This run uses the ASAP7 PDK with modified .lib files. The gates' delay, capacitance and power values were changed, so the results differ from those of the original ASAP7. The other PDK files (.lef, .gds, wire RC) are unchanged.

===== config.mk =====
export PLATFORM = asap7
export DESIGN_NAME = fetch_ctrl
export DESIGN_NICKNAME = d
export VERILOG_FILES = /design/src/rtl/fetch_ctrl.sv
export SDC_FILE = /design/constraint.sdc
export NUM_CORES = 1
export LEC_CHECK = 0
export BC_NLDM_LIB_FILES = /design/modified/asap7sc7p5t_AO_RVT_FF_nldm_211120.lib /design/modified/asap7sc7p5t_INVBUF_RVT_FF_nldm_220122.lib /design/modified/asap7sc7p5t_OA_RVT_FF_nldm_211120.lib /design/modified/asap7sc7p5t_SIMPLE_RVT_FF_nldm_211120.lib /design/modified/asap7sc7p5t_SEQ_RVT_FF_nldm_220123.lib
export BUFFER_PORTS_ARGS = -buffer_cell BUFx4_ASAP7_75t_R
export CORE_MARGIN = 1.5
export CORE_UTILIZATION = 55
export CORNER = BC
export CTS_BUF_LIST = BUFx4_ASAP7_75t_R BUFx8_ASAP7_75t_R BUFx16f_ASAP7_75t_R
export DETAILED_ROUTE_END_ITERATION = 8
export PLACE_DENSITY = 0.92
export SYNTH_ARGS = -nofsm -noshare
export SYNTH_HDL_FRONTEND = slang
export SYNTH_SLANG_ARGS = --single-unit

===== constraint.sdc =====
# times in ps, capacitances in fF
create_clock -name clock -period 374 [get_ports clock]
set_input_delay 37.4 -clock clock [delete_from_list [all_inputs] [get_ports clock]]
set_output_delay 37.4 -clock clock [all_outputs]
set_load 3 [all_outputs]

===== src/rtl/fetch_ctrl.sv =====
// -----------------------------------------------------------------------------
// fetch_ctrl
//
// Instruction fetch controller. It holds the program counter and the
// instruction register, and runs a single read transaction against
// instruction memory for each accepted fetch request. A read that gets no
// mem_ready within MAX_WAIT cycles locks the block into a sticky FAULT state.
// Only reset leaves that state.
//
// Ports
//   clock      in   sole clock, rising edge
//   reset      in   synchronous, active-high reset
//   fetch_req  in   fetch the next instruction (sampled in IDLE only)
//   jump       in   load pc from jump_addr (sampled in IDLE only)
//   jump_addr  in   jump target
//   mem_addr   out  read address (always equal to pc)
//   mem_read   out  read strobe, high in READ
//   mem_ready  in   read data valid this cycle
//   mem_data   in   read data
//   opcode     out  upper OPCODE_WIDTH bits of ir
//   operand    out  remaining low bits of ir
//   pc         out  current program counter
//   ir_valid   out  ir holds a completed fetch
//   busy       out  high in READ and FAULT
//   fault      out  read timeout occurred, sticky until reset
//
// Every output comes from a register or from a decode of the state
// register. No input reaches an output combinationally.
// -----------------------------------------------------------------------------
module fetch_ctrl #(
  parameter int OPCODE_WIDTH = 7,
  parameter int ADDR_WIDTH   = 16,
  parameter int DATA_WIDTH   = 16,
  parameter int RESET_PC     = 0,
  parameter int MAX_WAIT     = 8
) (
  input  logic                               clock,
  input  logic                               reset,
  input  logic                               fetch_req,
  input  logic                               jump,
  input  logic [ADDR_WIDTH-1:0]              jump_addr,
  output logic [ADDR_WIDTH-1:0]              mem_addr,
  output logic                               mem_read,
  input  logic                               mem_ready,
  input  logic [DATA_WIDTH-1:0]              mem_data,
  output logic [OPCODE_WIDTH-1:0]            opcode,
  output logic [DATA_WIDTH-OPCODE_WIDTH-1:0] operand,
  output logic [ADDR_WIDTH-1:0]              pc,
  output logic                               ir_valid,
  output logic                               busy,
  output logic                               fault
);

  // The wait counter only needs to reach MAX_WAIT-1. The read times out on
  // the cycle that finds the counter at that value with no mem_ready.
  localparam int                WAIT_W    = (MAX_WAIT > 1) ? $clog2(MAX_WAIT) : 1;
  localparam logic [WAIT_W-1:0] WAIT_LAST = WAIT_W'(MAX_WAIT - 1);

  localparam logic [ADDR_WIDTH-1:0] PC_INIT = ADDR_WIDTH'(RESET_PC);
  localparam logic [ADDR_WIDTH-1:0] PC_ONE  = ADDR_WIDTH'(1);

  typedef enum logic [1:0] {
    ST_IDLE  = 2'b00,
    ST_READ  = 2'b01,
    ST_FAULT = 2'b10
  } state_t;

  state_t                  state_r;
  state_t                  state_nxt_s;

  logic [ADDR_WIDTH-1:0]   pc_r;
  logic [DATA_WIDTH-1:0]   ir_r;
  logic                    ir_valid_r;
  logic                    fault_r;
  logic [WAIT_W-1:0]       wait_cnt_r;

  // Control strobes decoded from the current state and inputs
  logic                    load_jump_s;
  logic                    start_s;
  logic                    complete_s;
  logic                    wait_inc_s;
  logic                    timeout_s;

  // State register
  always_ff @(posedge clock) begin
    if (reset) begin
      state_r <= ST_IDLE;
    end else begin
      state_r <= state_nxt_s;
    end
  end

  // Next-state, control strobes and state-decoded outputs
  always_comb begin
    state_nxt_s = state_r;
    load_jump_s = 1'b0;
    start_s     = 1'b0;
    complete_s  = 1'b0;
    wait_inc_s  = 1'b0;
    timeout_s   = 1'b0;
    mem_read    = 1'b0;
    busy        = 1'b0;

    case (state_r)
      ST_IDLE: begin
        // Jump and fetch together: pc takes jump_addr on this edge, so the
        // first READ cycle already presents the jump target.
        load_jump_s = jump;
        if (fetch_req) begin
          start_s     = 1'b1;
          state_nxt_s = ST_READ;
        end else begin
          state_nxt_s = ST_IDLE;
        end
      end

      ST_READ: begin
        mem_read = 1'b1;
        busy     = 1'b1;
        // mem_ready takes priority. Data arriving on the last allowed
        // cycle completes the read instead of faulting.
        if (mem_ready) begin
          complete_s  = 1'b1;
          state_nxt_s = ST_IDLE;
        end else if (wait_cnt_r == WAIT_LAST) begin
          timeout_s   = 1'b1;
          state_nxt_s = ST_FAULT;
        end else begin
          wait_inc_s  = 1'b1;
          state_nxt_s = ST_READ;
        end
      end

      ST_FAULT: begin
        busy        = 1'b1;
        state_nxt_s = ST_FAULT;
      end

      default: begin
        // An illegal encoding recovers to IDLE.
        state_nxt_s = ST_IDLE;
      end
    endcase
  end

  // Program counter: jump load in IDLE, increment on read completion
  always_ff @(posedge clock) begin
    if (reset) begin
      pc_r <= PC_INIT;
    end else if (complete_s) begin
      pc_r <= pc_r + PC_ONE;
    end else if (load_jump_s) begin
      pc_r <= jump_addr;
    end
  end

  // Instruction register. It keeps the old word until a read completes.
  always_ff @(posedge clock) begin
    if (reset) begin
      ir_r <= {DATA_WIDTH{1'b0}};
    end else if (complete_s) begin
      ir_r <= mem_data;
    end
  end

  // ir_valid: cleared when a fetch starts, set when it completes
  always_ff @(posedge clock) begin
    if (reset) begin
      ir_valid_r <= 1'b0;
    end else if (complete_s) begin
      ir_valid_r <= 1'b1;
    end else if (start_s) begin
      ir_valid_r <= 1'b0;
    end
  end

  // Wait counter: consecutive READ cycles without mem_ready
  always_ff @(posedge clock) begin
    if (reset) begin
      wait_cnt_r <= {WAIT_W{1'b0}};
    end else if (start_s) begin
      wait_cnt_r <= {WAIT_W{1'b0}};
    end else if (wait_inc_s) begin
      wait_cnt_r <= wait_cnt_r + WAIT_W'(1);
    end
  end

  // Sticky fault flag, cleared only by reset
  always_ff @(posedge clock) begin
    if (reset) begin
      fault_r <= 1'b0;
    end else if (timeout_s) begin
      fault_r <= 1'b1;
    end
  end

  assign mem_addr = pc_r;
  assign pc       = pc_r;
  assign opcode   = ir_r[DATA_WIDTH-1 -: OPCODE_WIDTH];
  assign operand  = ir_r[DATA_WIDTH-OPCODE_WIDTH-1:0];
  assign ir_valid = ir_valid_r;
  assign fault    = fault_r;

endmodule

===== asap7_excerpts/config.mk =====
# Some lines of asap7/config.mk
# A value set with ?= is a default, which the design's own settings replace.
export DONT_USE_CELLS          = *x1p*_ASAP7* *xp*_ASAP7*
export DONT_USE_CELLS          += SDF* ICG*
export MIN_ROUTING_LAYER       ?= M2
export MIN_CLK_ROUTING_LAYER   ?= M4
export MAX_ROUTING_LAYER       ?= M7

===== asap7_excerpts/tech.lef =====
# Some lines of asap7/lef/asap7_tech_1x_201209.lef
LAYER M2
  TYPE ROUTING ;
  DIRECTION HORIZONTAL ;
  WIDTH 0.018 ;
  PITCH 0.045 0.036 ;
END M2
LAYER M3
  TYPE ROUTING ;
  DIRECTION VERTICAL ;
  PITCH 0.036 ;
  WIDTH 0.018 ;
END M3
LAYER M4
  TYPE ROUTING ;
  DIRECTION HORIZONTAL ;
  PITCH 0.048 ;
  WIDTH 0.024 ;
END M4
LAYER M5
  TYPE ROUTING ;
  DIRECTION VERTICAL ;
  PITCH 0.048 ;
  WIDTH 0.024 ;
END M5
LAYER M6
  TYPE ROUTING ;
  DIRECTION HORIZONTAL ;
  PITCH 0.064 ;
  WIDTH 0.032 ;
END M6
LAYER M7
  TYPE ROUTING ;
  DIRECTION VERTICAL ;
  PITCH 0.064 ;
  WIDTH 0.032 ;
  TYPE ROUTING ;
  DIRECTION VERTICAL ;
END M7
# Some lines of asap7/lef/asap7sc7p5t_28_R_1x_220121a.lef
SITE asap7sc7p5t
  CLASS CORE ;
  SIZE 0.054 BY 0.270 ;
END asap7sc7p5t

===== asap7_excerpts/setRC.tcl =====
# Some lines of asap7/setRC.tcl
# Resistance in kohm and capacitance in fF, per um of wire. Final timing uses extracted values instead.
set_layer_rc -layer M2 -resistance 4.62311E-02 -capacitance 1.84542E-01
set_layer_rc -layer M3 -resistance 3.63251E-02 -capacitance 1.53955E-01
set_layer_rc -layer M4 -resistance 2.03083E-02 -capacitance 1.89434E-01
set_layer_rc -layer M5 -resistance 1.93005E-02 -capacitance 1.71593E-01
set_layer_rc -layer M6 -resistance 1.18619E-02 -capacitance 1.76146E-01
set_layer_rc -layer M7 -resistance 1.25311E-02 -capacitance 1.47030E-01
set_wire_rc -signal -resistance 3.23151E-02 -capacitance 1.73323E-01
set_wire_rc -clock -resistance 5.13971E-02 -capacitance 1.44549E-01

===== asap7_excerpts/modified/cells.lib =====
/* Modified .lib (not the original ASAP7 values) */
/* Excerpt of the modified library that the flow read. It holds, for a selection of cell families,
   the type with the most total area after synthesis of the first run. Some cells of the worst setup
   path after layout of the first run are included. Some of that path's arcs have their delay table,
   with only the index points near the path's slews and loads. The other tables are samples, cut to
   their first index points. Units and nominal conditions, the same in each file, are given once.
   Other cells, attributes and tables are omitted. */
/* /design/modified/asap7sc7p5t_AO_RVT_FF_nldm_211120.lib (modified) */
library (asap7sc7p5t_AO_RVT_FF_nldm_211120) {
  delay_model : table_lookup;
  capacitive_load_unit (1,ff);
  leakage_power_unit : "1pW";
  time_unit : "1ps";
  voltage_unit : "1V";
  nom_voltage : 0.77;
  lu_table_template (delay_template_7x7_x1) {
    variable_1 : input_net_transition;
    variable_2 : total_output_net_capacitance;
  }
  cell (AO32x1_ASAP7_75t_R) {
    area : 0.11664;
    leakage_power () {
      value : 82.6703;
    }
    pin (Y) {
      direction : output;
      function : "(A1 * A2 * A3) + (B1 * B2)";
      max_capacitance : 46.08;
      timing () {
        related_pin : "A1";
        timing_sense : positive_unate;
        timing_type : combinational;
        cell_rise (delay_template_7x7_x1) {
          index_1 ("5, 10, 20");
          index_2 ("0.72, 1.44, 2.88");
          values ( \
            "13.3298, 15.4571, 19.0808", \
            "14.4061, 16.5287, 20.1588", \
            "16.57, 18.689, 22.3247" \
          );
        }
      }
    }
    pin (A1) {
      direction : input;
      capacitance : 0.733832;
    }
    pin (A2) {
      direction : input;
      capacitance : 0.620053;
    }
    pin (A3) {
      direction : input;
      capacitance : 0.683031;
    }
    pin (B1) {
      direction : input;
      capacitance : 0.6414;
    }
    pin (B2) {
      direction : input;
      capacitance : 0.584877;
    }
  }
}
/* /design/modified/asap7sc7p5t_INVBUF_RVT_FF_nldm_220122.lib (modified) */
library (asap7sc7p5t_INVBUF_RVT_FF_nldm_211120) {
  lu_table_template (delay_template_7x7_x1) {
    variable_1 : input_net_transition;
    variable_2 : total_output_net_capacitance;
  }
  power_lut_template (power_template_7x7_x1) {
    variable_1 : input_transition_time;
    variable_2 : total_output_net_capacitance;
  }
  cell (BUFx2_ASAP7_75t_R) {
    area : 0.0729;
    leakage_power () {
      value : 143.515;
    }
    pin (Y) {
      direction : output;
      function : "A";
      max_capacitance : 92.16;
    }
    pin (A) {
      direction : input;
      capacitance : 0.767466;
    }
  }
  cell (BUFx4_ASAP7_75t_R) {
    area : 0.10206;
    pin (Y) {
      direction : output;
      function : "A";
      max_capacitance : 184.32;
      timing () {
        related_pin : "A";
        timing_sense : positive_unate;
        timing_type : combinational;
        cell_fall (delay_template_7x7_x1) {
          index_1 ("10, 20, 40");
          index_2 ("2.88, 5.76");
          values ( \
            "26.9978, 30.4458", \
            "31.5766, 35.0044", \
            "39.7778, 43.2769" \
          );
        }
      }
    }
    pin (A) {
      direction : input;
      capacitance : 0.774015;
    }
  }
  cell (INVx1_ASAP7_75t_R) {
    area : 0.04374;
    leakage_power () {
      value : 51.5336;
    }
    pin (Y) {
      direction : output;
      function : "!A";
      max_capacitance : 46.08;
      internal_power () {
        related_pin : "A";
        rise_power (power_template_7x7_x1) {
          index_1 ("5, 10, 20");
          index_2 ("0.72, 1.44, 2.88");
          values ( \
            "0.138941, 0.143097, 0.146506", \
            "0.133777, 0.136278, 0.138809", \
            "0.135581, 0.136558, 0.137373" \
          );
        }
      }
    }
    pin (A) {
      direction : input;
      capacitance : 0.711065;
    }
  }
  cell (INVx2_ASAP7_75t_R) {
    area : 0.05832;
    pin (Y) {
      direction : output;
      function : "!A";
      max_capacitance : 92.16;
      timing () {
        related_pin : "A";
        timing_sense : negative_unate;
        timing_type : combinational;
        cell_fall (delay_template_7x7_x1) {
          index_1 ("80, 160");
          index_2 ("2.88, 5.76");
          values ( \
            "14.9922, 22.1741", \
            "18.5955, 28.2073" \
          );
        }
      }
    }
    pin (A) {
      direction : input;
      capacitance : 1.37327;
    }
  }
}
/* /design/modified/asap7sc7p5t_OA_RVT_FF_nldm_211120.lib (modified) */
library (asap7sc7p5t_OA_RVT_FF_nldm_211120) {
  lu_table_template (delay_template_7x7_x1) {
    variable_1 : input_net_transition;
    variable_2 : total_output_net_capacitance;
  }
  power_lut_template (power_template_7x7_x1) {
    variable_1 : input_transition_time;
    variable_2 : total_output_net_capacitance;
  }
  cell (OA211x2_ASAP7_75t_R) {
    area : 0.11664;
    leakage_power () {
      value : 153.818;
    }
    pin (Y) {
      direction : output;
      function : "(A1 * B * C) + (A2 * B * C)";
      max_capacitance : 92.16;
      timing () {
        related_pin : "A1";
        timing_sense : positive_unate;
        timing_type : combinational;
        cell_rise (delay_template_7x7_x1) {
          index_1 ("5, 10, 20");
          index_2 ("1.44, 2.88");
          values ( \
            "14.5193, 16.6826", \
            "15.584, 17.6756", \
            "17.6341, 19.7765" \
          );
        }
      }
      internal_power () {
        related_pin : "C";
        when : "(!A1 * A2 * B)";
        rise_power (power_template_7x7_x1) {
          index_1 ("5, 10, 20");
          index_2 ("1.44, 2.88, 5.76");
          values ( \
            "0.147541, 0.151398, 0.157335", \
            "0.146173, 0.1499, 0.155887", \
            "0.144475, 0.147623, 0.149459" \
          );
        }
      }
    }
    pin (A1) {
      direction : input;
      capacitance : 0.584459;
    }
    pin (A2) {
      direction : input;
      capacitance : 0.616053;
    }
    pin (B) {
      direction : input;
      capacitance : 0.471978;
    }
    pin (C) {
      direction : input;
      capacitance : 0.483042;
    }
  }
}
/* /design/modified/asap7sc7p5t_SIMPLE_RVT_FF_nldm_211120.lib (modified) */
library (asap7sc7p5t_SIMPLE_RVT_FF_nldm_250407) {
  lu_table_template (delay_template_7x7) {
    variable_1 : input_net_transition;
    variable_2 : total_output_net_capacitance;
  }
  cell (AND2x2_ASAP7_75t_R) {
    area : 0.08748;
    pin (Y) {
      direction : output;
      function : "(A * B)";
      max_capacitance : 92.16;
      timing () {
        related_pin : "B";
        timing_sense : positive_unate;
        timing_type : combinational;
        cell_fall (delay_template_7x7) {
          index_1 ("20, 40, 80");
          index_2 ("1.44, 2.88, 5.76");
          values ( \
            "23.462, 26.2471, 31.048", \
            "29.4745, 32.4357, 37.3579", \
            "37.975, 41.1661, 46.3446" \
          );
        }
      }
    }
    pin (A) {
      direction : input;
      capacitance : 0.565527;
    }
    pin (B) {
      direction : input;
      capacitance : 0.577011;
    }
  }
  cell (AND3x1_ASAP7_75t_R) {
    area : 0.08748;
    cell_leakage_power : 122.516;
    leakage_power () {
      value : 122.516;
    }
    pin (Y) {
      direction : output;
      function : "(A * B * C)";
      max_capacitance : 46.08;
    }
    pin (A) {
      direction : input;
      capacitance : 0.653322;
    }
    pin (B) {
      direction : input;
      capacitance : 0.612447;
    }
    pin (C) {
      direction : input;
      capacitance : 0.645417;
    }
  }
  cell (NAND3x2_ASAP7_75t_R) {
    area : 0.2916;
    cell_leakage_power : 283.822;
    leakage_power () {
      value : 283.822;
    }
    pin (Y) {
      direction : output;
      function : "(!A) + (!B) + (!C)";
      max_capacitance : 92.16;
      timing () {
        related_pin : "A";
        timing_sense : negative_unate;
        timing_type : combinational;
        cell_rise (delay_template_7x7) {
          index_1 ("5, 10, 20");
          index_2 ("1.44, 2.88");
          values ( \
            "8.79648, 11.3963", \
            "10.692, 13.2462", \
            "13.6749, 16.8831" \
          );
        }
      }
    }
    pin (A) {
      direction : input;
      capacitance : 3.44041;
    }
    pin (B) {
      direction : input;
      capacitance : 3.35692;
    }
    pin (C) {
      direction : input;
      capacitance : 3.11459;
    }
  }
  cell (NOR2x1_ASAP7_75t_R) {
    area : 0.08748;
    cell_leakage_power : 66.057;
    leakage_power () {
      value : 66.057;
    }
    pin (Y) {
      direction : output;
      function : "(!A * !B)";
      max_capacitance : 46.08;
      timing () {
        related_pin : "A";
        timing_sense : negative_unate;
        timing_type : combinational;
        cell_rise (delay_template_7x7) {
          index_1 ("5, 10");
          index_2 ("0.72, 1.44");
          values ( \
            "8.78647, 11.2328", \
            "10.3647, 12.8891" \
          );
        }
      }
    }
    pin (A) {
      direction : input;
      capacitance : 1.04586;
    }
    pin (B) {
      direction : input;
      capacitance : 1.06002;
    }
  }
  cell (OR2x2_ASAP7_75t_R) {
    area : 0.08748;
    cell_leakage_power : 189.034;
    leakage_power () {
      value : 189.034;
    }
    pin (Y) {
      direction : output;
      function : "(A) + (B)";
      max_capacitance : 92.16;
      timing () {
        related_pin : "A";
        timing_sense : positive_unate;
        timing_type : combinational;
        cell_rise (delay_template_7x7) {
          index_1 ("5, 10, 20");
          index_2 ("1.44, 2.88, 5.76");
          values ( \
            "12.1411, 14.1431, 17.6724", \
            "13.4677, 15.4646, 19.0004", \
            "15.968, 17.9648, 21.4912" \
          );
        }
      }
    }
    pin (A) {
      direction : input;
      capacitance : 0.798025;
    }
    pin (B) {
      direction : input;
      capacitance : 0.795138;
    }
  }
  cell (XOR2x2_ASAP7_75t_R) {
    area : 0.16038;
    cell_leakage_power : 230.271;
    leakage_power () {
      value : 230.271;
    }
    pin (Y) {
      direction : output;
      function : "(A * !B) + (!A * B)";
      max_capacitance : 92.16;
      timing () {
        related_pin : "A";
        timing_sense : non_unate;
        timing_type : combinational;
        cell_rise (delay_template_7x7) {
          index_1 ("5, 10");
          index_2 ("1.44, 2.88, 5.76");
          values ( \
            "17.3685, 19.3123, 22.6213", \
            "18.4717, 20.4187, 23.727" \
          );
        }
      }
    }
    pin (A) {
      direction : input;
      capacitance : 1.08545;
    }
    pin (B) {
      direction : input;
      capacitance : 1.1791;
    }
  }
}
/* /design/modified/asap7sc7p5t_SEQ_RVT_FF_nldm_220123.lib (modified) */
library (asap7sc7p5t_SEQ_RVT_FF_nldm_220123) {
  lu_table_template (delay_template_7x7) {
    variable_1 : input_net_transition;
    variable_2 : total_output_net_capacitance;
  }
  power_lut_template (passive_power_template_7x1) {
    variable_1 : input_transition_time;
  }
  cell (DFFHQNx1_ASAP7_75t_R) {
    area : 0.2916;
    leakage_power () {
      value : 150.698;
    }
    pin (QN) {
      direction : output;
      function : "IQN";
      max_capacitance : 46.08;
      timing () {
        related_pin : "CLK";
        timing_sense : non_unate;
        timing_type : rising_edge;
        cell_rise (delay_template_7x7) {
          index_1 ("20, 40");
          index_2 ("11.52, 23.04, 46.08");
          values ( \
            "87.5299, 124.623, 198.185", \
            "92.0545, 129.153, 202.703" \
          );
        }
      }
    }
    pin (CLK) {
      direction : input;
      capacitance : 0.626412;
      internal_power () {
        when : "(!D * !QN)";
        fall_power (passive_power_template_7x1) {
          index_1 ("5, 10, 20");
          values ( \
            "0.671543, 0.666122, 0.661298" \
          );
        }
      }
    }
    pin (D) {
      direction : input;
      capacitance : 0.74562;
    }
    ff (IQN,IQNN) {
      clocked_on : "CLK";
      next_state : "!D";
    }
  }
}

Results with the modified .lib:
; ---- After elaboration in Yosys (flattened, before gate mapping)
; Index checks and enable logic that the tools add are counted.
[totals]
register_bits = 39
input_bits = 37
output_inout_bits = 52
word_cells = 37
[op_classes]
addsub = 2
n_eq_ne = 3
n_mux = 21
reduce_logical = 5
[ops]
columns = op, n
row1 = $mux W16, 2
row2 = $add A16 B1 Y16 const B, 1
row3 = $mux W1, 16
row4 = $pmux W2 S3, 1
row5 = $mux W2, 2
row6 = $reduce_bool A2 Y1, 2
row7 = $reduce_or A2 Y1, 2
row8 = $add A3 B1 Y3 const B, 1
row9 = $eq A3 B3 Y1 const B, 1
row10 = $eq A2 B1 Y1 const B, 1
row11 = $eq A2 B2 Y1 const B, 1
row12 = $logic_not A2 Y1, 1

; ---- Longest topological paths before layout
; Gate-level depths: netlist of the first run.
[depth]
ltp_word = 4
mapped_depth = 5
mapped_depth_nobuf = 4

; ---- Worst setup path after synthesis of the first run
; No wires, ideal clock.
[synth_path]
path_type = register -> register
start = register state_r[0]
end = register pc_r[13] (netlist: mem_addr[13])
setup_time_ps = 18.3
arrival_time_ps = 179.2
required_ps = 355.7
path_slack_ps = 176.6
path_stages_with_launch = 6
n_path_buf = 1
synth_period_minus_slack_ps = 197.4
path_cell_list = DFFHQNx1 -> INVx2 -> AND3x4 -> BUFx6f -> AND4x1 -> OA31x2
[synth_via]
elab_chain_len = 3
elab_cells_between_ends = 6
cone_classes = 1 x eq/ne / 3 x mux / 2 x reduce/logical
[synth_lines]
columns = element, line
row1 = "start, declared", 68  ; state_t state_r;
row2 = "start signal, assigned", 89  ; state_r <= state_nxt_s;
row3 = $eq A2 B1 Y1 / $logic_not A2 Y1 (equally long branches), 104  ; case (state_r)
row4 = $mux W1, 104
row5 = $mux W16 / $reduce_bool A2 Y1 (equally long branches), --
row6 = "end signal, assigned", 151  ; pc_r <= pc_r + PC_ONE;
row7 = "end signal, assigned", 153  ; pc_r <= jump_addr;
row8 = "end, declared", 71  ; logic [ADDR_WIDTH-1:0] pc_r;
; Parallel ways exist; a longest one is shown, timed or not.
; A chain may end at the register's enable or synchronous reset.

; ---- Worst setup path in the final report of the first run
[layout_path]
start = register state_r[0]
end = output mem_read
[layout_via]
elab_chain_len = 2
[layout_lines]
columns = element, line
row1 = $eq A2 B1 Y1, 104
row2 = $mux W1, 104
row3 = "end, declared", 43  ; output logic mem_read,
; Every way passes these cells.

; ---- Cells and area after synthesis of the first run, for the excerpt's cell types
[synth_cell_usage]
columns = cell_type, n, total_area_um2
row1 = DFFHQNx1, 39, 11.372
row2 = OA211x2, 24, 2.799
row3 = INVx1, 40, 1.750
row4 = OR2x2, 18, 1.575
row5 = BUFx2, 21, 1.531
row6 = NOR2x1, 12, 1.050
row7 = AND3x1, 11, 0.962
row8 = AO32x1, 8, 0.933
row9 = AND2x2, 6, 0.525
row10 = NAND3x2, 1, 0.292
row11 = XOR2x2, 1, 0.160
row12 = INVx2, 2, 0.117
row13 = other types (20), 75, 8.850
row14 = total, 258, 31.916

; ---- Worst setup path after layout of the first run, arc by arc
; Loads are pin plus wire capacitance. Wire resistance can move a delay away from a plain table lookup.
[layout_launch]
path_type = register -> output
launch_clk_at_ps = 59.1
[layout_arcs]
columns = cell_type, arc, edges, wire_delay_in_ps, in_slew_ps, load_cap_fF, arc_delay_ps, t_out_ps
row1 = DFFHQNx1, CLK->QN, rise->rise, 0.0, 27.3, 16.34, 103.8, 162.8
row2 = INVx2, A->Y, rise->fall, 1.8, 130.4, 3.77, 19.8, 184.5
row3 = AND2x2, B->Y, fall->fall, 0.2, 29.8, 2.67, 28.7, 213.4
row4 = BUFx4, A->Y, fall->fall, 0.3, 15.8, 3.35, 30.1, 243.8
[layout_capture]
arrival_time_ps = 244.3
required_ps = 336.6
path_slack_ps = 92.3

Results with the modified .lib:
==> results of run 1 <==
[layout make-up]
type | count | area, sq um
fill | 291 | 14.0
clock buffer | 5 | 0.510
multi-input combinational | 148 | 16.3
sequential | 39 | 11.4
inverter | 42 | 1.87
timing repair buffer | 91 | 9.20
tap | 54 | 1.57
clock inverter | 3 | 0.277
[registers in the layout, indices dropped and copies added, names as in the netlist]
| signal | count |
|---|---|
| fault | 1 |
| ir_valid | 1 |
| wait_cnt_r | 3 |
| ir_r | 16 |
| state_r | 2 |
| mem_addr | 16 |
[worst max-delay path, stage by stage, from the launching register on]
cell and delay [ps]:
DFFHQNx1 104, INVx2 20, AND2x2 29, BUFx4 30
[routing by layer]
| layer | track usage [%] | routed length, um | up-vias |
|---|---|---|---|
| M1 | - | - | 1028 |
| M2 | 17.2 | 274 | 1345 |
| M3 | 16.3 | 346 | 194 |
| M4 | 3.14 | 79 | 52 |
| M5 | 2.61 | 41 | 0 |
| M6 | 0 | 0 | 0 |
| M7 | 0 | 0 | - |
[layout by cell type (no fill, tap or decap)]
| cell | Yosys | layout |
|---|---|---|
| AO221x1 | 2 | 2 |
| OR5x1 | 2 | 2 |
| OR4x1 | 13 | 13 |
| NAND3x2 | 1 | 1 |
| BUFx4 | 0 | 93 |
| DFFHQNx1 | 39 | 39 |
| AND3x1 | 11 | 11 |
| OAI21x1 | 2 | 2 |
| AOI21x1 | 2 | 2 |
| AOI211x1 | 3 | 3 |
| AO32x1 | 8 | 8 |
| BUFx2 | 21 | 3 |
| AND3x4 | 1 | 1 |
| AND5x1 | 1 | 1 |
| NOR2x1 | 12 | 12 |
| OAI22x1 | 2 | 2 |
| OR2x2 | 18 | 18 |
| OR3x1 | 7 | 7 |
| OA211x2 | 24 | 24 |
| INVx4 | 0 | 2 |
| INVx5 | 0 | 1 |
| INVx1 | 40 | 40 |
| NAND2x1 | 3 | 3 |
| NOR3x1 | 2 | 2 |
| XOR2x2 | 1 | 1 |
| AO22x1 | 3 | 3 |
| AND2x2 | 6 | 6 |
| INVx2 | 2 | 2 |
| OA21x2 | 10 | 10 |
| AO21x1 | 3 | 3 |
| AND4x1 | 6 | 6 |
| OA31x2 | 4 | 4 |
| NAND3x1 | 1 | 1 |
[what timing repair did]
item                                    4_1_cts  5_1_grt
hold endpoints to repair                      3        1
hold buffers                                  2        1
endpoints found under the setup margin        0        0
[synth_stat cells (all sizes together)]
library cell | n | area [sq um]
AOI211 | 3 | 0.525
AO32 | 8 | 0.933
AOI21 | 2 | 0.233
OR4 | 13 | 1.33
AND2 | 6 | 0.525
OAI21 | 2 | 0.233
AND4 | 6 | 0.612
OA211 | 24 | 2.80
OA31 | 4 | 0.875
OAI22 | 2 | 0.292
OR5 | 2 | 0.233
BUF | 29 | 2.41
AO221 | 2 | 0.292
OA21 | 10 | 1.02
DFFHQN | 39 | 11.4
AND5 | 1 | 0.117
NAND3 | 2 | 0.452
OR3 | 7 | 0.612
INV | 42 | 1.87
AO22 | 3 | 0.394
AND3 | 12 | 1.17
NOR3 | 2 | 0.321
NOR2 | 12 | 1.05
OR2 | 18 | 1.57
AO21 | 3 | 0.262
XOR2 | 1 | 0.160
NAND2 | 3 | 0.262
[metrics by stage]
step	area, sq um	instances	setup slack (ps)
3_3_place_gp	40.1	371	122
3_5_place_dp	40.1	371	119
2_1_floorplan	31.9	258	177
6_report	41.1	382	92.3
4_1_cts	41.0	381	93.8
5_1_grt	41.1	382	85.1
[kinds of logic after synthesis]
| group | count (synthesis) | synth area share (%) |
|---|---|---|
| AO/OA/AOI/OAI | 63 | 24.6 |
| flip-flops | 39 | 35.6 |
| buffers and inverters | 71 | 13.4 |
| XOR/XNOR | 1 | 0.503 |
| AND/OR/NAND/NOR | 84 | 25.9 |
[where the power goes]
group	internal [mW]	switching [mW]	total (mW)
Sequential	0.156	0.0126	0.168
Clock	0.0404	0.0699	0.110
Combinational	0.0525	0.0482	0.101
Total	0.248	0.131	0.379
[final timing paths]
| kind | start | endpoint | slack (ps) | depth (start not counted) |
|---|---|---|---|---|
| max | state_r[0] | mem_read | 92 | 3 |
| min | jump_addr[3] | mem_addr[3] | 4 | 3 |
| max reg2reg | state_r[1] | mem_addr[5] | 115 | 4 |
| min reg2reg | fault | fault | 45 | 1 |
==> flow_metrics.py, run 1 <==
metrics = {
    "run_status": {
        "status": "complete, no violations",
    },
    "timing": {
        "setup_viol": 0,
        "final.setup.tns_ps": 0,
        "fmax_ghz": 3.55,
        "tightest_slew_ps": 165,
        "period_minus_slack_ps": 282,
        "slew-limit-headroom_pct": 48.3,
        "slew_viol_final": 0,
        "final_hold_viol_count": 0,
        "fin_hold_ws_ps": 3.70,
        "period_share_pct": 75.3,
        "fin_skew_ps": 3.60,
        "rsz0062_at_grt": "false",
    },
    "routing": {
        "vias": 2619,
        "routed_via_density": 6.86,
        "drc": 0,
        "ant_nets": 0,
        "first_iter_violations": 82,
        "drt_wl_total_um": 742,
        "wire_per_inst_um": 1.94,
        "dr.pass1.iters": 4,
    },
    "cells_and_area": {
        "drive_gt1_share_pct": 50.6,
        "utilization_pct": 74.5,
        "syn_to_final_growth_pct": 28.7,
        "n_antenna_cell": 0,
        "fin_nets": 364,
    },
    "die": {
        "die_w_um": 10.6,
        "core_area_sq_um": 55.1,
        "design.die.area_sq_um": 113,
        "fp.dieH_um": 10.6,
        "num_rows": 27,
        "io_pins": 89,
        "initial_utilization_pct": 57.9,
    },
    "power_and_ir_drop": {
        "power_density_nw_per_um2": 9230,
        "p_leak_nw": 37.4,
        "peakVddDrop_v": 0.00237,
        "total_power_mw": 0.379,
    },
    "global_route": {
        "grt_pass1_vias": 2487,
        "grt-ovfl-total": 0,
        "grt_max_degree": 36,
        "grt_usage_pct": 8.09,
        "grt_first_pass_wirelength_um": 1190,
    },
    "setup_path": {
        "cp-end-kind": "primary output",
        "worstSetupPathType": "reg -> out",
        "cp_data_arrival_time_ps": 244,
        "cp-start-kind": "flip-flop",
        "required_ps": 337,
        "path_max_fanout": 14,
    },
    "cts": {
        "cts_tree": "done",
        "clockBufferDepth": 2,
        "cts_made_buffers": 5,
        "cts_root_buffer": "BUFx4",
        "clkTransAtPathRegs_ps": 29,
        "ctsResizeCount": 0,
        "cts_setup_buffers": 0,
        "clkSinkCount": 39,
        "htreeDepth": 2,
        "clk_latency_ps": 60,
    },
    "synthesis": {
        "ys_seq_elements": 39,
        "netlist_area_sq_um": 31.9,
        "synth_seq_area_share_pct": 35.6,
        "synthesis.nets": 295,
        "yosysWarnings": 1,
        "yosysUniqueCellTypes": 32,
        "synthCells": 258,
        "synth.avg_cell_area_sq_um": 0.124,
    },
    "run": {
        "cap_violations": 0,
    },
    "min_path": {
        "hold_class": "in -> reg",
    },
    "placement": {
        "globalplace.congestion": 0.504,
        "dp_hpwl_um": 574,
        "portBuffers": 88,
    },
}
No activity file was read; power rests on OpenSTA's default activity.
==> run 2, diff against run 1 <==
--- a/config.mk
+++ b/config.mk
@@ -5,14 +5,15 @@
 export SDC_FILE = /design/constraint.sdc
 export NUM_CORES = 1
 export LEC_CHECK = 0
+export ABC_AREA = 1
 export BC_NLDM_LIB_FILES = /design/modified/asap7sc7p5t_AO_RVT_FF_nldm_211120.lib /design/modified/asap7sc7p5t_INVBUF_RVT_FF_nldm_220122.lib /design/modified/asap7sc7p5t_OA_RVT_FF_nldm_211120.lib /design/modified/asap7sc7p5t_SIMPLE_RVT_FF_nldm_211120.lib /design/modified/asap7sc7p5t_SEQ_RVT_FF_nldm_220123.lib
 export BUFFER_PORTS_ARGS = -buffer_cell BUFx4_ASAP7_75t_R
 export CORE_MARGIN = 1.5
-export CORE_UTILIZATION = 55
+export CORE_UTILIZATION = 46
 export CORNER = BC
 export CTS_BUF_LIST = BUFx4_ASAP7_75t_R BUFx8_ASAP7_75t_R BUFx16f_ASAP7_75t_R
 export DETAILED_ROUTE_END_ITERATION = 8
-export PLACE_DENSITY = 0.92
+export PLACE_DENSITY = 0.83
 export SYNTH_ARGS = -nofsm -noshare
 export SYNTH_HDL_FRONTEND = slang
 export SYNTH_SLANG_ARGS = --single-unit
==> constraint.sdc (replaced) <==
# times in ps, capacitances in fF
create_clock -name clock -period 253 [get_ports clock]
set_input_delay 25.3 -clock clock [delete_from_list [all_inputs] [get_ports clock]]
set_output_delay 25.3 -clock clock [all_outputs]
set_load 3 [all_outputs]
Results with the modified .lib:
==> run 2 against run 1 <==
Wire length up 8.4%. Clock skew rose by 0.31 ps. First-iteration DRC count is 60% lower. Core utilization shrank 6.9 points. Clock-buffer cell count stayed put. Critical path type is now reg -> reg. Largest power group unchanged.
==> flow_metrics.py, run 2 <==
metrics = {
    "run_status": {
        "status": "complete, no violations",
    },
    "synthesis": {
        "ys_seq_elements": 39,
        "yosysUniqueCellTypes": 31,
        "ys.flop_type": "DFFHQNx1",
        "yosysWarnings": 1,
        "synth_top_area_share_pct": 36.0,
        "synthTopCellsByArea": "DFFHQNx1 (36%), AO22x1 (7.1%), INVx1 (7.1%)",
        "yosysTopAreaCell": "DFFHQNx1",
        "netlist_area_sq_um": 31.6,
        "synthCells": 263,
        "synthMostInstantiatedCell": "INVx1",
        "async_flop_share_pct": 0,
        "synthesis.nets": 300,
        "synth_seq_area_share_pct": 36.0,
        "ys_top_cells_by_count": "INVx1 (51), DFFHQNx1 (39), BUFx2 (18), NAND2x1 (18)",
        "synth.avg_cell_area_sq_um": 0.120,
    },
    "routing": {
        "routed_via_density": 6.03,
        "wire_per_inst_um": 1.78,
        "first_iter_violations": 33,
        "ant_nets": 0,
        "drt_wl_total_um": 804,
        "drc": 0,
        "dr.pass1.iters": 2,
        "vias": 2720,
    },
    "setup_path": {
        "cp_data_arrival_time_ps": 291,
        "cp-start-kind": "flip-flop",
        "cp_num_buf_inv": 3,
        "max_stage_delay_ps": 75,
        "cp-end-kind": "flip-flop",
        "worst_path_max_delay_cell": "DFFHQNx1",
        "path_max_fanout": 17,
        "worstSetupPathType": "reg -> reg",
        "required_ps": 304,
        "crit_chain": "INVx1 > AND3x1 > BUFx3 > NAND2x2 > INVx3 > AO22x1",
        "cp_top_family": "buffers and inverters",
    },
    "cells_and_area": {
        "most-common-layout-cells": "BUFx4 (93), BUFx2 (52), INVx1 (51)",
        "fin_nets": 427,
        "syn_to_final_growth_pct": 43.5,
        "fill_cells": 336,
        "final_area_sq_um": 45.3,
        "utilization_pct": 67.7,
        "final_common_cell": "BUFx4",
        "drive_gt1_share_pct": 49.9,
        "n_antenna_cell": 0,
    },
    "die": {
        "die_w_um": 11.3,
        "io_pins": 89,
        "num_rows": 30,
        "design.die.area_sq_um": 127,
        "initial_utilization_pct": 47.1,
        "core_area_sq_um": 66.9,
        "fp.dieH_um": 11.3,
    },
    "min_path": {
        "hold_class": "in -> reg",
    },
    "power_and_ir_drop": {
        "peakVddDrop_v": 0.00503,
        "p_leak_nw": 38.8,
        "power_density_nw_per_um2": 12700,
    },
    "placement": {
        "globalplace.congestion": 0.524,
        "placed_area_sq_um": 40.7,
        "portBuffers": 88,
        "dp_hpwl_um": 612,
    },
    "cts": {
        "cts_setup_buffers": 0,
        "clkSinkCount": 39,
        "hold_buffers": 52,
        "clkTransAtPathRegs_ps": 29,
        "clockBufferDepth": 2,
        "cts_root_buffer": "BUFx4",
        "ctsResizeCount": 0,
        "htreeDepth": 2,
        "cts_tree": "done",
        "cts_made_buffers": 5,
        "clk_latency_ps": 60,
    },
    "timing": {
        "fin_skew_ps": 3.90,
        "period_minus_slack_ps": 240,
        "tightest_slew_ps": 105,
        "final.setup.tns_ps": 0,
        "period_share_pct": 94.8,
        "slew_viol_final": 0,
        "rsz0062_at_grt": "false",
        "fmax_ghz": 4.17,
        "setup_viol": 0,
        "final_hold_viol_count": 0,
        "slew-limit-headroom_pct": 67.2,
    },
    "global_route": {
        "grt_first_pass_wirelength_um": 1300,
        "grt_max_degree": 18,
        "grt-ovfl-total": 0,
        "grt_usage_pct": 8.04,
        "grt_pass1_vias": 2769,
    },
    "run": {
        "cap_violations": 0,
    },
}
run 2: cell count changes in the layout (fill, tap and decap cells not counted), sizes merged, moves of 10 or more:
cell,delta
OA211,-20
OAI21,+15
BUF,+52
AO22,+14
NAND2,+18
INV,+14
AO21,+10
run 2: through the flow:
step	hold slack [ps]	instances	setup slack [ps]	total power, mW
global route	1.27	451	6.64	0.592
detailed placement	46.8	391	15.6	0.401
CTS	0.958	451	17.4	0.578
floorplan	24.1	263	26.3	0.342
global placement	46.6	391	19.7	0.401
finish	2.32	451	13.1	0.576
run 2: final timing paths:
path | slack (ps) | to | cells after the start | start
max reg2reg | 13 | ir_r[15] | 6 | state_r[0]
min | 2 | mem_addr[1] | 3 | jump_addr[1]
max | 13 | ir_r[15] | 6 | state_r[0]
min reg2reg | 49 | fault | 2 | fault
run 2: cells by family after synthesis:
family | synth area share (%)
buffers and inverters | 14.1
DFF | 36.0
and+or+nand+nor | 19.6
AOI/OAI and AO/OA | 28.7
xor gates and xnor gates | 1.52
run 2: layout make-up:
class	count	area, sq um	area share [%]
clock buffers	5	0.510	1.13
repair buffers	143	13.0	28.8
flip-flops and latches	39	11.4	25.1
multi-input cells	145	15.7	34.7
inverters	56	2.62	5.80
clock inverters	3	0.277	0.612
well taps	60	1.75	3.86
run 2: power by group:
| group | switching, mW | leakage [nW] | internal, mW |
|---|---|---|---|
| Clock | 0.103 | 0.963 | 0.0600 |
| Sequential | 0.0139 | 6.36 | 0.227 |
| Combinational | 0.0859 | 31.5 | 0.0863 |
run 2: layer usage:
layer	GRT usage (%)	up-vias	wire, um
M5	3.98	0	63
M1	-	1091	-
M7	0	-	0
M3	16.9	179	390
M4	2.18	69	63
M2	15.9	1381	287
M6	0	0	0
run 2: worst register-to-register path, stage delays in order (launching register included):
cell and delay, ps:
DFFHQNx1 75, INVx1 17, AND3x1 39, BUFx3 39
NAND2x2 20, INVx3 20, AO22x1 21
==> run 3, diff against run 2 <==
--- a/config.mk
+++ b/config.mk
@@ -8,12 +8,14 @@
 export ABC_AREA = 1
 export BC_NLDM_LIB_FILES = /design/modified/asap7sc7p5t_AO_RVT_FF_nldm_211120.lib /design/modified/asap7sc7p5t_INVBUF_RVT_FF_nldm_220122.lib /design/modified/asap7sc7p5t_OA_RVT_FF_nldm_211120.lib /design/modified/asap7sc7p5t_SIMPLE_RVT_FF_nldm_211120.lib /design/modified/asap7sc7p5t_SEQ_RVT_FF_nldm_220123.lib
 export BUFFER_PORTS_ARGS = -buffer_cell BUFx4_ASAP7_75t_R
+export CELL_PAD_IN_SITES_DETAIL_PLACEMENT = 1
+export CELL_PAD_IN_SITES_GLOBAL_PLACEMENT = 2
 export CORE_MARGIN = 1.5
-export CORE_UTILIZATION = 46
+export CORE_UTILIZATION = 27
 export CORNER = BC
 export CTS_BUF_LIST = BUFx4_ASAP7_75t_R BUFx8_ASAP7_75t_R BUFx16f_ASAP7_75t_R
 export DETAILED_ROUTE_END_ITERATION = 8
-export PLACE_DENSITY = 0.83
+export PLACE_DENSITY = 0.82
 export SYNTH_ARGS = -nofsm -noshare
 export SYNTH_HDL_FRONTEND = slang
 export SYNTH_SLANG_ARGS = --single-unit
Results with the modified .lib:
==> run 3 against run 2 <==
Sequential share of layout area shrank 0.41 points. Final cell count grew 4.7%. Largest power group unchanged. Critical path type unchanged. Hold slack gained 0.83 ps. Global-route usage shrank 2.4 points. Register-to-register slack is essentially flat. Sequential cell count is the same.
==> flow_metrics.py, run 3 (synthesis gave the netlist of run 2 again) <==
metrics = {
    "die": {
        "fp.dieH_um": 13.8,
        "design.die.area_sq_um": 191,
        "num_rows": 39,
        "initial_utilization_pct": 27.9,
        "die_w_um": 13.8,
        "io_pins": 89,
        "core_area_sq_um": 113,
    },
    "cells_and_area": {
        "syn_to_final_growth_pct": 45.9,
        "n_antenna_cell": 0,
        "drive_gt1_share_pct": 50.3,
        "final_common_cell": "BUFx4",
        "utilization_pct": 40.7,
        "fill_cells": 752,
        "seq_area_sq_um": 11.4,
        "fin_cells": 472,
        "most-common-layout-cells": "BUFx4 (93), BUFx2 (54), INVx1 (51)",
        "fin_nets": 430,
        "multi_input_area_sq_um": 15.7,
    },
    "power_and_ir_drop": {
        "p_comb_share_pct": 30.0,
        "power_density_nw_per_um2": 12600,
        "peakVddDrop_v": 0.00480,
        "swShare_pct": 35.3,
        "p_leak_nw": 39.1,
        "sequentialPowerShare_pct": 41.6,
        "pwr-share-clk_pct": 28.3,
        "p_int_mw": 0.375,
        "switchingPower_mw": 0.205,
        "total_power_mw": 0.579,
    },
    "cts": {
        "cts_made_buffers": 5,
        "clockBufferDepth": 2,
        "cts_tree": "done",
        "clkTransAtPathRegs_ps": 28,
        "hold_buffers": 53,
        "htreeDepth": 2,
        "clkSinkCount": 39,
        "cts_setup_buffers": 0,
        "cts_root_buffer": "BUFx4",
        "ctsResizeCount": 0,
        "clk_latency_ps": 60,
    },
    "global_route": {
        "grt_first_pass_wirelength_um": 1410,
        "use_m2_pct": 11.6,
        "gr-usage-m4_pct": 1.78,
        "grt_pass1_vias": 2742,
        "grt_usage_pct": 5.64,
        "grtUsagem3_pct": 11.7,
        "grt-ovfl-total": 0,
        "grt-busiest-layer": "M3",
        "grt_max_degree": 18,
    },
    "routing": {
        "routed_via_density": 5.71,
        "dr.pass1.iters": 4,
        "first_iter_violations": 39,
        "ant_nets": 0,
        "drt_wl_total_um": 886,
        "drc": 0,
        "wire_per_inst_um": 1.88,
        "vias": 2694,
    },
    "setup_path": {
        "cp_data_arrival_time_ps": 293,
        "path_max_fanout": 7,
        "worstSetupPathType": "reg -> reg",
        "required_ps": 307,
        "cp-end-kind": "flip-flop",
        "ff2ff_path_depth": 7,
        "cp-start-kind": "flip-flop",
    },
    "timing": {
        "fin_ws_ps": 14.0,
        "rsz0062_at_grt": "false",
        "fin_skew_ps": 3.87,
        "final_hold_viol_count": 0,
        "fmax_ghz": 4.18,
        "slew_viol_final": 0,
        "slew-limit-headroom_pct": 74.2,
        "period_minus_slack_ps": 239,
        "period_share_pct": 94.5,
        "final.setup.tns_ps": 0,
        "tightest_slew_ps": 82.6,
        "setup_viol": 0,
    },
    "min_path": {
        "hold_class": "in -> reg",
        "holdPathStages": 3,
    },
    "placement": {
        "portBuffers": 88,
        "dp_hpwl_um": 690,
        "placed_cells": 410,
        "pre_cts_ws_ps": 13.9,
        "globalplace.congestion": 0.535,
    },
    "run": {
        "cap_violations": 0,
    },
    "run_status": {
        "status": "complete, no violations",
    },
}
## run 3: changes by cell type in the layout (fill, tap and decap cells not counted)
cell,before,now
BUFx3,3,4
BUFx2,52,54
## run 3: metrics by stage
step / area, sq um / hold slack (ps)
floorplan: 31.6 / 24.1
global placement: 41.3 / 46.7
detailed placement: 41.3 / 46.8
CTS: 46.0 / 0.688
global route: 46.0 / 2.46
finish: 46.0 / 3.15
## run 3: cell type report
cell class                 instances  area share [%]
clock buffer                       5            1.11
clock inverter                     3           0.602
inverter                          56            5.70
multi-input combinational        145            34.1
sequential                        39            24.7
tap                               78            4.94
timing repair buffer             146            28.8
## run 3: per-layer routing
metal	up-vias	wire [um]
M1	1097	-
M2	1396	335
M3	134	426
M4	65	64
M5	2	58
M6	0	0
M7	-	0
## run 3: critical path, stage by stage, from the launching register on
cell,delay [ps]
DFFHQNx1,75
INVx1,17
AND3x1,53
BUFx3,38
AO21x1,14
OAI21x1,7
AOI21x1,7
BUFx2,19
## run 3: power groups by stage
| stage | clock, mW | combinational (mW) | sequential (mW) |
|---|---|---|---|
| detailed placement | 0 | 0.154 | 0.250 |
| CTS | 0.166 | 0.175 | 0.241 |
| finish | 0.164 | 0.174 | 0.241 |
| floorplan | 0 | 0.0946 | 0.248 |
| global placement | 0 | 0.153 | 0.250 |
| global route | 0.172 | 0.182 | 0.242 |
## run 3: worst paths after layout
kind         slack (ps)        from           end
min reg2reg          50       fault         fault
min                   3   fetch_req    state_r[0]
max reg2reg          14  state_r[0]  mem_addr[12]
max                  14  state_r[0]  mem_addr[12]
